File: src/rtl/gamma_cycle_sequencer.sv
// gamma_cycle_sequencer
// Runs one race-logic temporal operator through one gamma cycle per request.
// A request carries two spike times; the operator is held in gamma reset for
// one cycle, then its a/b inputs are driven as PULSE_WIDTH-cycle pulses during
// a RUN window of GAMMA_CYCLE_WIDTH cycles. The first rising edge of the
// operator output is time-stamped and returned over a valid/ready interface.
//
// Ports:
//   aclk, grst_n         clock, synchronous active-low reset
//   req_valid/req_ready  request handshake; req_ta/req_tb spike times (>= G: no spike)
//   op_rst, op_a, op_b   registered drives to the operator (gamma reset, pulses)
//   op_q                 operator output, sampled every RUN cycle
//   res_valid/res_ready  result handshake; res_t edge time (G if none), res_spike
//   busy                 sequencer is not idle
module gamma_cycle_sequencer #(
  parameter int GAMMA_CYCLE_WIDTH = 16,
  parameter int PULSE_WIDTH       = 8,
  localparam int TW = $clog2(GAMMA_CYCLE_WIDTH + 1)
) (
  input  logic          aclk,
  input  logic          grst_n,
  input  logic          req_valid,
  output logic          req_ready,
  input  logic [TW-1:0] req_ta,
  input  logic [TW-1:0] req_tb,
  output logic          op_rst,
  output logic          op_a,
  output logic          op_b,
  input  logic          op_q,
  output logic          res_valid,
  input  logic          res_ready,
  output logic [TW-1:0] res_t,
  output logic          res_spike,
  output logic          busy
);

  localparam logic [TW-1:0] G_LAST = TW'(GAMMA_CYCLE_WIDTH - 1);
  localparam logic [TW-1:0] G_NONE = TW'(GAMMA_CYCLE_WIDTH);

  typedef enum logic [1:0] {
    S_IDLE  = 2'd0,
    S_RESET = 2'd1,
    S_RUN   = 2'd2,
    S_DONE  = 2'd3
  } state_t;

  state_t        state_q, state_d;
  logic [TW-1:0] k_q, k_d;
  logic [TW-1:0] ta_q, tb_q;
  logic          q_prev;
  logic          op_rst_d, op_a_d, op_b_d;

  // Pulse window test done in 32 bits so t+PW cannot overflow TW bits.
  // k is always < G inside RUN, so truncation at G-1 falls out naturally.
  function automatic logic in_pulse(input logic [TW-1:0] t, input logic [TW-1:0] k);
    logic [31:0] t32;
    logic [31:0] k32;
    t32 = 32'(t);
    k32 = 32'(k);
    return (k32 >= t32) && (k32 < t32 + 32'(PULSE_WIDTH));
  endfunction

  // State and run counter register
  always_ff @(posedge aclk) begin
    if (!grst_n) begin
      state_q <= S_IDLE;
      k_q     <= '0;
    end else begin
      state_q <= state_d;
      k_q     <= k_d;
    end
  end

  // Next-state and next run index
  always_comb begin
    state_d = state_q;
    k_d     = '0;
    case (state_q)
      S_IDLE:  if (req_valid) state_d = S_RESET;
      S_RESET: state_d = S_RUN;
      S_RUN: begin
        if (k_q == G_LAST) state_d = S_DONE;
        else               k_d     = k_q + 1'b1;
      end
      S_DONE:  if (res_ready) state_d = S_IDLE;
      default: state_d = S_IDLE;
    endcase
  end

  // Outputs; operator drives are decoded from the next state/index so that
  // the registered copies line up exactly with the RUN cycle they belong to.
  always_comb begin
    req_ready = (state_q == S_IDLE);
    busy      = (state_q != S_IDLE);
    res_valid = (state_q == S_DONE);
    op_rst_d  = (state_d != S_RUN);
    op_a_d    = (state_d == S_RUN) && in_pulse(ta_q, k_d);
    op_b_d    = (state_d == S_RUN) && in_pulse(tb_q, k_d);
  end

  // Registered, glitch-free operator drives
  always_ff @(posedge aclk) begin
    if (!grst_n) begin
      op_rst <= 1'b1;
      op_a   <= 1'b0;
      op_b   <= 1'b0;
    end else begin
      op_rst <= op_rst_d;
      op_a   <= op_a_d;
      op_b   <= op_b_d;
    end
  end

  // Spike times are captured on acceptance and held until the next IDLE
  always_ff @(posedge aclk) begin
    if (req_ready && req_valid) begin
      ta_q <= req_ta;
      tb_q <= req_tb;
    end
  end

  // Edge capture; res_spike doubles as the "first edge already seen" flag
  always_ff @(posedge aclk) begin
    if (!grst_n) begin
      q_prev    <= 1'b0;
      res_t     <= '0;
      res_spike <= 1'b0;
    end else begin
      case (state_q)
        S_RESET: begin
          q_prev    <= 1'b0;
          res_t     <= '0;
          res_spike <= 1'b0;
        end
        S_RUN: begin
          q_prev <= op_q;
          if (!res_spike && op_q && !q_prev) begin
            res_t     <= k_q;
            res_spike <= 1'b1;
          end else if (!res_spike && (k_q == G_LAST)) begin
            res_t <= G_NONE;
          end
        end
        default: ;
      endcase
    end
  end

endmodule

File: config.mk
export PLATFORM = asap7
export DESIGN_NAME = gamma_cycle_sequencer
export DESIGN_NICKNAME = d
export VERILOG_FILES = /design/src/rtl/gamma_cycle_sequencer.sv
export SDC_FILE = /design/constraint.sdc
export NUM_CORES = 1
export LEC_CHECK = 0
export ABC_AREA = 1
export BUFFER_PORTS_ARGS = -buffer_cell BUFx2_ASAP7_75t_R
export CORE_ASPECT_RATIO = 1.1
export CORE_MARGIN = 3
export CORE_UTILIZATION = 62
export CORNER = TC
export DETAILED_ROUTE_END_ITERATION = 8
export HOLD_SLACK_MARGIN = 12.0
export PLACE_DENSITY = 0.86
export RECOVER_POWER = 100
export SLEW_MARGIN = 30
export SYNTH_ARGS = -nofsm -noshare
export SYNTH_HDL_FRONTEND = slang
export SYNTH_SLANG_ARGS = --single-unit
File: constraint.sdc
# times in ps, capacitances in fF
create_clock -name aclk -period 590 [get_ports aclk]
set_input_delay 59 -clock aclk [delete_from_list [all_inputs] [get_ports aclk]]
set_output_delay 59 -clock aclk [all_outputs]
set_load 5 [all_outputs]
File: asap7_excerpts/config.mk
# From asap7/config.mk (excerpt)
# The design's config.mk overrides what is set with ?=.
export DONT_USE_CELLS          = *x1p*_ASAP7* *xp*_ASAP7*
export DONT_USE_CELLS          += SDF* ICG*
export IO_PLACER_H             ?= M4
export IO_PLACER_V             ?= M5
export MIN_ROUTING_LAYER       ?= M2
export MIN_CLK_ROUTING_LAYER   ?= M4
export MAX_ROUTING_LAYER       ?= M7
File: asap7_excerpts/tech.lef
# From asap7/lef/asap7_tech_1x_201209.lef (excerpt)
LAYER M1
  TYPE ROUTING ;
  DIRECTION VERTICAL ;
  PITCH 0.036 ;
  WIDTH 0.018 ;
END M1
LAYER M2
  TYPE ROUTING ;
  DIRECTION HORIZONTAL ;
  WIDTH 0.018 ;
  PITCH 0.045 0.036 ;
END M2
LAYER M3
  TYPE ROUTING ;
  DIRECTION VERTICAL ;
  PITCH 0.036 ;
  WIDTH 0.018 ;
END M3
LAYER M4
  TYPE ROUTING ;
  DIRECTION HORIZONTAL ;
  PITCH 0.048 ;
  WIDTH 0.024 ;
END M4
LAYER M5
  TYPE ROUTING ;
  DIRECTION VERTICAL ;
  PITCH 0.048 ;
  WIDTH 0.024 ;
END M5
LAYER M6
  TYPE ROUTING ;
  DIRECTION HORIZONTAL ;
  PITCH 0.064 ;
  WIDTH 0.032 ;
END M6
LAYER M7
  TYPE ROUTING ;
  DIRECTION VERTICAL ;
  PITCH 0.064 ;
  WIDTH 0.032 ;
  TYPE ROUTING ;
  DIRECTION VERTICAL ;
END M7
# From asap7/lef/asap7sc7p5t_28_R_1x_220121a.lef (excerpt)
SITE asap7sc7p5t
  CLASS CORE ;
  SIZE 0.054 BY 0.270 ;
END asap7sc7p5t
File: asap7_excerpts/setRC.tcl
# From asap7/setRC.tcl (excerpt)
# kohm/um and fF/um, for estimates until the routed wires are extracted.
set_layer_rc -layer M2 -resistance 4.62311E-02 -capacitance 1.84542E-01
set_layer_rc -layer M3 -resistance 3.63251E-02 -capacitance 1.53955E-01
set_layer_rc -layer M4 -resistance 2.03083E-02 -capacitance 1.89434E-01
set_layer_rc -layer M5 -resistance 1.93005E-02 -capacitance 1.71593E-01
set_layer_rc -layer M6 -resistance 1.18619E-02 -capacitance 1.76146E-01
set_layer_rc -layer M7 -resistance 1.25311E-02 -capacitance 1.47030E-01
set_wire_rc -signal -resistance 3.23151E-02 -capacitance 1.73323E-01
set_wire_rc -clock -resistance 5.13971E-02 -capacitance 1.44549E-01
File: asap7_excerpts/cells.lib
/* Parts of the Liberty data used for synthesis and timing (excerpt, values as in the source).
   Cells: for some kinds of gate, the type with the most instances after synthesis of run 1. Some
   cells of the worst setup path after synthesis of run 1 are included. Delay tables are given for
   some arcs of that path, cut to the rows and columns near its slews and loads. Of an arc's
   conditions, only those that set its delay on the path are kept. Further tables are examples, with
   their first few index points only. All files have the units and conditions of the first. Other
   cells, attributes and tables are omitted. */
/* asap7/lib/NLDM/asap7sc7p5t_AO_RVT_TT_nldm_211120.lib.gz */
library (asap7sc7p5t_AO_RVT_TT_nldm_211120) {
  delay_model : table_lookup;
  capacitive_load_unit (1,ff);
  leakage_power_unit : "1pW";
  time_unit : "1ps";
  voltage_unit : "1V";
  nom_temperature : 25;
  nom_voltage : 0.7;
  operating_conditions (PVT_0P7V_25C) {
    process : 1;
    temperature : 25;
    voltage : 0.7;
  }
  cell (AOI21x1_ASAP7_75t_R) {
    area : 0.11664;
    leakage_power () {
      value : 126.959;
    }
    pin (Y) {
      direction : output;
      function : "(!A1 * !B) + (!A2 * !B)";
      max_capacitance : 23.04;
    }
    pin (A1) {
      direction : input;
      capacitance : 1.11252;
    }
    pin (A2) {
      direction : input;
      capacitance : 0.963289;
    }
    pin (B) {
      direction : input;
      capacitance : 1.13437;
    }
  }
}
/* asap7/lib/NLDM/asap7sc7p5t_INVBUF_RVT_TT_nldm_220122.lib.gz */
library (asap7sc7p5t_INVBUF_RVT_TT_nldm_211120) {
  lu_table_template (delay_template_7x7_x1) {
    variable_1 : input_net_transition;
    variable_2 : total_output_net_capacitance;
  }
  cell (INVx1_ASAP7_75t_R) {
    area : 0.04374;
    leakage_power () {
      value : 51.1588;
    }
    pin (Y) {
      direction : output;
      function : "!A";
      max_capacitance : 46.08;
    }
    pin (A) {
      direction : input;
      capacitance : 0.619928;
    }
  }
  cell (INVx3_ASAP7_75t_R) {
    area : 0.0729;
    pin (Y) {
      direction : output;
      function : "!A";
      max_capacitance : 92.16;
      timing () {
        related_pin : "A";
        timing_sense : negative_unate;
        timing_type : combinational;
        cell_rise (delay_template_7x7_x1) {
          index_1 ("40, 80");
          index_2 ("2.88, 5.76");
          values ( \
            "17.0825, 23.2044", \
            "23.0968, 31.5099" \
          );
        }
      }
    }
    pin (A) {
      direction : input;
      capacitance : 1.76686;
    }
  }
}
/* asap7/lib/NLDM/asap7sc7p5t_OA_RVT_TT_nldm_211120.lib.gz */
library (asap7sc7p5t_OA_RVT_TT_nldm_211120) {
  cell (OAI21x1_ASAP7_75t_R) {
    area : 0.11664;
    leakage_power () {
      value : 140.085;
    }
    pin (Y) {
      direction : output;
      function : "(!A1 * !A2) + (!B)";
      max_capacitance : 46.08;
    }
    pin (A1) {
      direction : input;
      capacitance : 1.1124;
    }
    pin (A2) {
      direction : input;
      capacitance : 0.952497;
    }
    pin (B) {
      direction : input;
      capacitance : 1.25069;
    }
  }
}
/* asap7/lib/NLDM/asap7sc7p5t_SEQ_RVT_TT_nldm_220123.lib */
library (asap7sc7p5t_SEQ_RVT_TT_nldm_220123) {
  lu_table_template (delay_template_7x7) {
    variable_1 : input_net_transition;
    variable_2 : total_output_net_capacitance;
  }
  power_lut_template (passive_power_template_7x1) {
    variable_1 : input_transition_time;
  }
  cell (DFFHQNx1_ASAP7_75t_R) {
    area : 0.2916;
    leakage_power () {
      value : 229.737;
    }
    pin (QN) {
      direction : output;
      function : "IQN";
      max_capacitance : 46.08;
      timing () {
        related_pin : "CLK";
        timing_sense : non_unate;
        timing_type : rising_edge;
        cell_fall (delay_template_7x7) {
          index_1 ("5, 10");
          index_2 ("5.76, 11.52, 23.04");
          values ( \
            "71.3712, 92.0028, 130.155", \
            "73.1098, 93.7363, 131.906" \
          );
        }
      }
    }
    pin (CLK) {
      direction : input;
      capacitance : 0.474736;
      internal_power () {
        when : "(!D * !QN)";
        fall_power (passive_power_template_7x1) {
          index_1 ("5, 10, 20");
          values ( \
            "0.573837, 0.570405, 0.564506" \
          );
        }
      }
    }
    pin (D) {
      direction : input;
      capacitance : 0.558822;
    }
    ff (IQN,IQNN) {
      clocked_on : "CLK";
      next_state : "!D";
    }
  }
}
/* asap7/lib/NLDM/asap7sc7p5t_SIMPLE_RVT_TT_nldm_211120.lib.gz */
library (asap7sc7p5t_SIMPLE_RVT_TT_nldm_211120) {
  lu_table_template (delay_template_7x7_x1) {
    variable_1 : input_net_transition;
    variable_2 : total_output_net_capacitance;
  }
  cell (NAND2x1_ASAP7_75t_R) {
    area : 0.08748;
    leakage_power () {
      value : 91.2355;
    }
    pin (Y) {
      direction : output;
      function : "(!A) + (!B)";
      max_capacitance : 46.08;
      timing () {
        related_pin : "A";
        timing_sense : negative_unate;
        timing_type : combinational;
        cell_rise (delay_template_7x7_x1) {
          index_1 ("10, 20, 40");
          index_2 ("1.44, 2.88, 5.76");
          values ( \
            "15.154, 20.9162, 32.3863", \
            "18.7545, 24.5881, 36.0576", \
            "25.3203, 32.1452, 43.7216" \
          );
        }
      }
    }
    pin (A) {
      direction : input;
      capacitance : 0.990183;
    }
    pin (B) {
      direction : input;
      capacitance : 0.990331;
    }
  }
  cell (NOR2x1_ASAP7_75t_R) {
    area : 0.08748;
    pin (Y) {
      direction : output;
      function : "(!A * !B)";
      max_capacitance : 46.08;
      timing () {
        related_pin : "B";
        timing_sense : negative_unate;
        timing_type : combinational;
        cell_fall (delay_template_7x7_x1) {
          index_1 ("20, 40, 80");
          index_2 ("1.44, 2.88, 5.76");
          values ( \
            "14.8341, 19.867, 29.299", \
            "19.5744, 26.2043, 36.3938", \
            "25.9605, 35.1044, 48.7026" \
          );
        }
      }
    }
    pin (A) {
      direction : input;
      capacitance : 1.00136;
    }
    pin (B) {
      direction : input;
      capacitance : 1.01718;
    }
  }
  cell (XOR2x2_ASAP7_75t_R) {
    area : 0.16038;
    pin (Y) {
      direction : output;
      function : "(A * !B) + (!A * B)";
      max_capacitance : 92.16;
      timing () {
        related_pin : "A";
        timing_sense : negative_unate;
        timing_type : combinational;
        when : "B";
        cell_rise (delay_template_7x7_x1) {
          index_1 ("10, 20, 40, 80");
          index_2 ("1.44, 2.88");
          values ( \
            "33.7981, 37.603", \
            "37.0541, 40.8184", \
            "42.2355, 46.0374", \
            "49.7168, 53.4988" \
          );
        }
      }
    }
    pin (A) {
      direction : input;
      capacitance : 0.920837;
    }
    pin (B) {
      direction : input;
      capacitance : 0.972031;
    }
  }
}
* Use of the excerpt's cells after synthesis of run 1
** Cells by type
- INVx1 :: number 28, total area 1.225 µm²
- DFFHQNx1 :: number 27, total area 7.873 µm²
- OAI21x1 :: number 20, total area 2.333 µm²
- NAND2x1 :: number 20, total area 1.750 µm²
- AOI21x1 :: number 16, total area 1.866 µm²
- NOR2x1 :: number 9, total area 0.787 µm²
- XOR2x2 :: number 2, total area 0.321 µm²
- INVx3 :: number 1, total area 0.073 µm²
- other types (19) :: number 85, total area 9.652 µm²
- all cells :: number 208, total area 25.880 µm²

* Cell delays on the worst setup path before layout of run 1
No wires, ideal clock.
** Launch
- Path type :: register -> register
- Launch clock arrival :: 0.0 ps
** Arcs
- DFFHQNx1 :: timing arc CLK->QN, transitions rise->fall, input slew 0.0 ps, fanout 6, load capacitance 6.70 fF, cell delay 73.0 ps, arrival at the output 73.0 ps
- INVx3 :: timing arc A->Y, transitions fall->rise, input slew 59.0 ps, fanout 3, load capacitance 4.36 fF, cell delay 23.6 ps, arrival at the output 96.6 ps
- NOR2x2 :: timing arc B->Y, transitions rise->fall, input slew 27.2 ps, fanout 6, load capacitance 6.05 fF, cell delay 22.8 ps, arrival at the output 119.4 ps
- NAND2x1 :: timing arc A->Y, transitions fall->rise, input slew 26.6 ps, fanout 3, load capacitance 3.29 fF, cell delay 28.7 ps, arrival at the output 148.1 ps
- NOR2x1 :: timing arc B->Y, transitions rise->fall, input slew 37.9 ps, fanout 2, load capacitance 1.91 fF, cell delay 21.2 ps, arrival at the output 169.3 ps
- XOR2x2 :: timing arc A->Y, transitions fall->rise, input slew 27.8 ps, fanout 1, load capacitance 0.53 fF, cell delay 36.7 ps, arrival at the output 206.0 ps
- AND2x2 :: timing arc B->Y, transitions rise->rise, input slew 9.0 ps, fanout 1, load capacitance 0.99 fF, cell delay 19.6 ps, arrival at the output 225.6 ps
- NAND2x1 :: timing arc B->Y, transitions rise->fall, input slew 10.1 ps, fanout 1, load capacitance 1.11 fF, cell delay 9.3 ps, arrival at the output 234.9 ps
- AOI21x1 :: timing arc A1->Y, transitions fall->rise, input slew 12.6 ps, fanout 1, load capacitance 0.56 fF, cell delay 10.9 ps, arrival at the output 245.8 ps
** At the end point
- Arrival time :: 245.8 ps
- Required time :: 569.3 ps
- Path slack :: 323.5 ps

==> results of run 1 <==
worst min path at each step:
| stage | from | to | slack (ps) | cells past startpoint |
|---|---|---|---|---|
| after global routing | req_ta[0] | ta_q[0] | 21 | 2 |
| after CTS | req_ta[0] | ta_q[0] | 22 | 2 |
| after global placement | tb_q[0] | tb_q[0] | 68 | 2 |
| final | req_ta[0] | ta_q[0] | 22 | 2 |
| after floorplan | ta_q[0] | ta_q[0] | 64 | 2 |
| after detailed placement | res_t[2] | res_t[2] | 69 | 3 |
cell usage after synthesis (all sizes together):
library cell / n
INV: 31
DFFHQN: 27
NAND2: 26
OAI21: 20
AO21: 16
AOI21: 16
AND3: 13
NOR2: 13
AND2: 11
BUF: 8
NOR3: 7
NAND3: 6
OA21: 6
XOR2: 4
OR2: 2
OR4: 1
XNOR2: 1
routing by layer:
metal,track usage,share of wire,up-vias
M1,-,-,711
M2,0.0762,0.38,885
M3,0.0700,0.47,68
M4,0.0203,0.10,16
M5,0.0109,0.040,0
M6,0,0,0
M7,0,0,-
power groups by stage:
stage | sequential (W) | clock, W | combinational [W]
3_3_place_gp | 0.0000711 | 0 | 0.0000483
6_report | 0.0000685 | 0.0000229 | 0.0000486
5_1_grt | 0.0000688 | 0.0000243 | 0.0000513
2_1_floorplan | 0.0000694 | 0 | 0.0000458
4_1_cts | 0.0000687 | 0.0000233 | 0.0000490
3_5_place_dp | 0.0000712 | 0 | 0.0000489
layout make-up:
type                       count  area [sq um]  area share
tap                           48          1.40      0.0495
multi-input combinational    142          15.4       0.546
inverter                      31          1.37      0.0485
clock buffer                   4         0.292      0.0103
sequential                    27          7.87       0.279
timing repair buffer          26          1.90      0.0671
worst register-to-register path, stage by stage (launching register included):
cell and delay [ps]:
DFFHQNx1 84, INVx1 36, NOR2x1 71, NAND2x1 59, NOR2x1 27, XOR2x2 38, AND2x2 20, NAND2x1 10
AOI21x1 11
flip-flops by register name, indices dropped and copies added, names as in the netlist:
| register | count |
|---|---|
| q_prev | 1 |
| op_a | 1 |
| res_spike | 1 |
| tb_q | 5 |
| ta_q | 5 |
| k_q | 5 |
| res_t | 5 |
| state_q | 2 |
| op_rst | 1 |
| op_b | 1 |
cell families after synthesis:
kind of cell / Yosys count / synth area share
compound gates: 58 / 0.240
xor+xnor: 5 / 0.0321
buf+inv: 39 / 0.0952
flops: 27 / 0.304
simple gates: 79 / 0.328
metrics by stage:
stage	worst slack, ps	total power (W)	hold WS (ps)
3_5_place_dp	277	0.000120	68.6
5_1_grt	207	0.000144	20.5
3_3_place_gp	284	0.000119	67.9
2_1_floorplan	324	0.000115	64.2
4_1_cts	273	0.000141	22.1
6_report	223	0.000140	21.7
==> impl_metrics.yaml, run 1 <==
status:
  status: "completed"
placed_design:
  port_buffers: 26
  dpl-instance-area_sq_um: 28.1
  gp_congestion: 0.477
  numPlacedInstances: 274
  detailedPlacementHpwl_um: 382
synth:
  cell_type_with_the_largest_total_area_after_synthesis: "DFFHQNx1"
  synth_top_area_cells: "DFFHQNx1 (30%), OAI21x1 (9.0%), AOI21x1 (7.2%)"
  synth_top_area_share: 0.304
  synth_cell_types: 27
  synth.avg_cell_area_sq_um: 0.124
  syn-instance-count: 208
  synthesis.area_sq_um: 25.9
  synth.net_count: 223
  synth_warn: 1
  yosysSeqAreaShare: 0.304
  flip_flop_and_latch_count_after_synthesis: 27
finish:
  antenna_cells: 0
  final_core_utilization: 0.715
  fillCellCount: 230
  fin_nets: 246
  final_cell_mix: "INVx1 (30), BUFx2 (30), DFFHQNx1 (27)"
  fraction_of_final_layout_cells_sized_beyond_drive_strength_1: 0.270
  area_growth_syn_to_layout_pct: 9.18
  finalNonFillerCells: 278
  fin_area_sq_um: 28.3
cts:
  clk_root_buffer_cell: "BUFx2"
  cts_max_path_buffers: 2
  post-cts-setup-buffers: 0
  cts.hold.buffers_added: 0
  cts.clk_slew.worst_paths_ps: 45
  tritoncts.num_buffers: 3
  cts_tree: "done"
  insertion_delay_ps: 51
  cts_sinks: 27
  h-tree-depth: 1
  post_cts_resized: 0
critical_path:
  worst_r2r_startpoint: "state_q[0]"
  critical-path-top-delay-family: "simple AND/OR/NAND/NOR gates"
  critPathRequiredTime_ps: 629
  cp-startpoint: "state_q[0]"
  ordered_list_of_cells_on_the_worst_path: "INVx1 > NOR2x1 > NAND2x1 > NOR2x1 > XOR2x2 > AND2x2 > NAND2x1 > AOI21x1"
  timing_worst_setup_path_type: "register to register"
  crit-reg2reg-capture: "op_b"
  timing.reg2reg.setup_slack_ps: 223
  slowest_stage: "DFFHQNx1"
  critPathArrivalTime_ps: 407
  worstSetupPathDepth: 8
  crit_path_max_incr_delay_ps: 84
  crit_end: "op_b"
  critPathMaxFanout: 15
  setup.worst_path.start_class: "register"
  critPathBufInv: 1
  worstRegToRegCells: 8
  cp-end-kind: "register"
power_and_ir_drop:
  relative_contribution_of_the_clock_network_to_total_power: 0.163
  power.share.combinational: 0.347
  pwr_density_cell_nw_per_um2: 4950
  irDropWorstVdd_mv: 1.09
  switching_fraction: 0.366
  switchingPower_w: 0.0000512
  internal_power_w: 0.0000886
  seqPwrFrac: 0.489
  power_leakage_nw: 23.0
floorplanning:
  start_util: 0.655
  floorplan.rows: 24
  die_y_um: 12.8
  core_sq_um: 39.5
  num_io_pins: 27
  die-area_sq_um: 155
  die_width_um: 12.2
routing:
  initialDrtViolationCount: 29
  drc: 0
  drt-vias-per-instance: 6.04
  m4_wire_length_um: 46
  vias: 1680
  drt-wirelength-per-cell_um: 1.60
  routed-wl-m3_um: 210
  number_of_nets_still_failing_antenna_checks_after_routing: 0
  drt-pass1-iter-count: 2
  routed_wirelength_um: 446
  m2_length_um: 171
sta:
  max-slew-margin-rel: 0.514
  setup_repair_after_global_routing_missed_its_margin: "no"
  hold_viol_final: 0
  min_period_ps: 367
  timing_worst_slew_pin_value_ps: 155
  finalCritPeriodShare: 0.623
  clock_skew_ps: 5.03
  setup_viol: 0
  timing.fmax_mhz: 2720
  final-max-slew-violation-count: 0
  totalNegativeSetupSlack_ps: 0
hold_path:
  worstHoldPathType: "input port to register"
run:
  number_of_maximum_capacitance_violations: 0
grt:
  grt_start_max_net_pins: 16
  first_global_vias: 1604
  first_pass_grt_wire_length_um: 748
  gr-usage-all-layers: 0.0365
  grt_remaining_overflow: 0
(Power assumes the default switching activity.)
==> run 2: changes to the inputs <==
--- a/config.mk
+++ b/config.mk
@@ -9,11 +9,11 @@
 export BUFFER_PORTS_ARGS = -buffer_cell BUFx2_ASAP7_75t_R
 export CORE_ASPECT_RATIO = 1.1
 export CORE_MARGIN = 3
-export CORE_UTILIZATION = 62
+export CORE_UTILIZATION = 58
 export CORNER = TC
 export DETAILED_ROUTE_END_ITERATION = 8
 export HOLD_SLACK_MARGIN = 12.0
-export PLACE_DENSITY = 0.86
+export PLACE_DENSITY = 0.82
 export RECOVER_POWER = 100
 export SLEW_MARGIN = 30
 export SYNTH_ARGS = -nofsm -noshare
==> constraint.sdc (replaced) <==
# times in ps, capacitances in fF
create_clock -name aclk -period 370 [get_ports aclk]
set_input_delay 37 -clock aclk [delete_from_list [all_inputs] [get_ports aclk]]
set_output_delay 37 -clock aclk [all_outputs]
set_load 5 [all_outputs]
==> run 2 against run 1 <==
  * Total power up 67%
  * Sequential cell count unchanged
  * Maximum frequency up 16%
  * Global-route usage down 0.10 points
  * Critical path depth unchanged
  * Final cell count up 5.4%
  * Critical path type unchanged
  * Largest cell class unchanged
  * Highest routed layer unchanged
==> impl_metrics.yaml, run 2 (synthesis gave the netlist of run 1 again) <==
routing:
  drt-wirelength-per-cell_um: 1.53
  drt-vias-per-instance: 5.74
  m2_length_um: 160
  routed-wl-m3_um: 216
  initialDrtViolationCount: 26
  drt-pass1-iter-count: 2
  routed_wirelength_um: 449
  number_of_nets_still_failing_antenna_checks_after_routing: 0
  m4_wire_length_um: 60
  drc: 0
  vias: 1681
sta:
  pnr_worst_setup_slack_ps: 53.0
  setup_repair_after_global_routing_missed_its_margin: "no"
  timing_worst_slew_pin_value_ps: 113
  max-slew-margin-rel: 0.648
  timing.fmax_mhz: 3150
  hold_viol_final: 0
  setup_viol: 0
  min_period_ps: 317
  finalCritPeriodShare: 0.857
  totalNegativeSetupSlack_ps: 0
  clock_skew_ps: 5.76
  final-max-slew-violation-count: 0
cts:
  post-cts-setup-buffers: 0
  post_cts_resized: 0
  tritoncts.num_buffers: 3
  cts_tree: "done"
  cts.clk_slew.worst_paths_ps: 47
  h-tree-depth: 1
  cts_max_path_buffers: 2
  cts_sinks: 27
  insertion_delay_ps: 52
  clk_root_buffer_cell: "BUFx2"
  cts.hold.buffers_added: 12
finish:
  area_growth_syn_to_layout_pct: 13.9
  fin_nets: 259
  final_core_utilization: 0.691
  final_cell_mix: "BUFx2 (42), INVx1 (29), DFFHQNx1 (27)"
  finalNonFillerCells: 293
  fraction_of_final_layout_cells_sized_beyond_drive_strength_1: 0.317
  mostFrequentLayoutCell: "BUFx2"
  antenna_cells: 0
grt:
  grt_remaining_overflow: 0
  first_global_vias: 1621
  first_pass_grt_wire_length_um: 748
  grt_start_max_net_pins: 16
  gr-usage-all-layers: 0.0354
floorplanning:
  floorplan.rows: 25
  die_width_um: 12.4
  num_io_pins: 27
  die_y_um: 13.0
  start_util: 0.607
  die-area_sq_um: 161
  core_sq_um: 42.6
critical_path:
  timing_worst_setup_path_type: "register to register"
  crit_path_max_incr_delay_ps: 87
  critPathArrivalTime_ps: 356
  critPathBufInv: 1
  crit_path_frequent_cell: "NAND2x1"
  cp-end-kind: "register"
  ordered_list_of_cells_on_the_worst_path: "INVx3 > NOR2x2 > NAND2x1 > NOR2x1 > XOR2x2 > AND2x2 > NAND2x1 > AOI21x1"
  setup.worst_path.start_class: "register"
  critPathRequiredTime_ps: 409
  worstSetupPathDepth: 8
  slowest_stage: "DFFHQNx1"
  worst_r2r_startpoint: "state_q[0]"
  cp-startpoint: "state_q[0]"
  critical-path-top-delay-family: "simple AND/OR/NAND/NOR gates"
  critPathMaxFanout: 15
  worstRegToRegCells: 8
placed_design:
  dp_slack_ps: 57.6
  gp_congestion: 0.492
  detailedPlacementHpwl_um: 381
  port_buffers: 26
  numPlacedInstances: 277
power_and_ir_drop:
  power_leakage_nw: 24.3
  pwr_density_cell_nw_per_um2: 7940
  irDropWorstVdd_mv: 1.85
hold_path:
  hold_start: "req_tb[4]"
  worstHoldPathType: "input port to register"
  worst_hold_path.num_cells: 3
status:
  status: "completed"
run:
  number_of_maximum_capacitance_violations: 0
run 2: cell count changes in the layout (fill, tap and decap cells not counted), sizes merged:
cell	previous run	this run
BUF	30	43
run 2: path summary, 6_finish.rpt:
kind / endpoint / slack [ps]
max: op_b / 53
min: tb_q[4] / 16
max reg2reg: op_b / 53
min reg2reg: ta_q[0] / 65
run 2: worst reg2reg max path, stage by stage (launching register included):
cell	delay (ps)
DFFHQNx1	87
INVx3	26
NOR2x2	41
NAND2x1	47
NOR2x1	25
XOR2x2	38
AND2x2	20
NAND2x1	10
AOI21x1	12
run 2: cell type report:
cell class | count | area, sq um
Clock buffer | 4 | 0.423
Fill cell | 228 | 13.2
Inverter | 31 | 1.40
Multi-Input combinational cell | 142 | 15.5
Sequential cell | 27 | 7.87
Tap cell | 50 | 1.46
Timing Repair Buffer | 39 | 2.84
run 2: power by group:
group	switching, W	internal (W)	total, W
registers	0.00000935	0.0000993	0.000109
clock network	0.0000259	0.0000198	0.0000457
logic	0.0000469	0.0000328	0.0000798
total	0.0000822	0.000152	0.000234
run 2: per-layer routing:
metal | up-vias | GRT usage | part of all wire
M1 | 737 | - | -
M2 | 875 | 0.0668 | 0.36
M3 | 58 | 0.0710 | 0.48
M4 | 11 | 0.0255 | 0.13
M5 | 0 | 0.00914 | 0.027
M6 | 0 | 0 | 0
M7 | - | 0 | 0
run 2: through the flow:
step / power (W) / hold WS [ps] / instance area (sq um)
2_1_floorplan: 0.000184 / 47.8 / 25.9
3_3_place_gp: 0.000190 / 64.4 / 28.3
3_5_place_dp: 0.000191 / 64.5 / 28.3
4_1_cts: 0.000235 / 15.0 / 29.6
5_1_grt: 0.000242 / 12.5 / 29.5
6_report: 0.000234 / 16.5 / 29.5
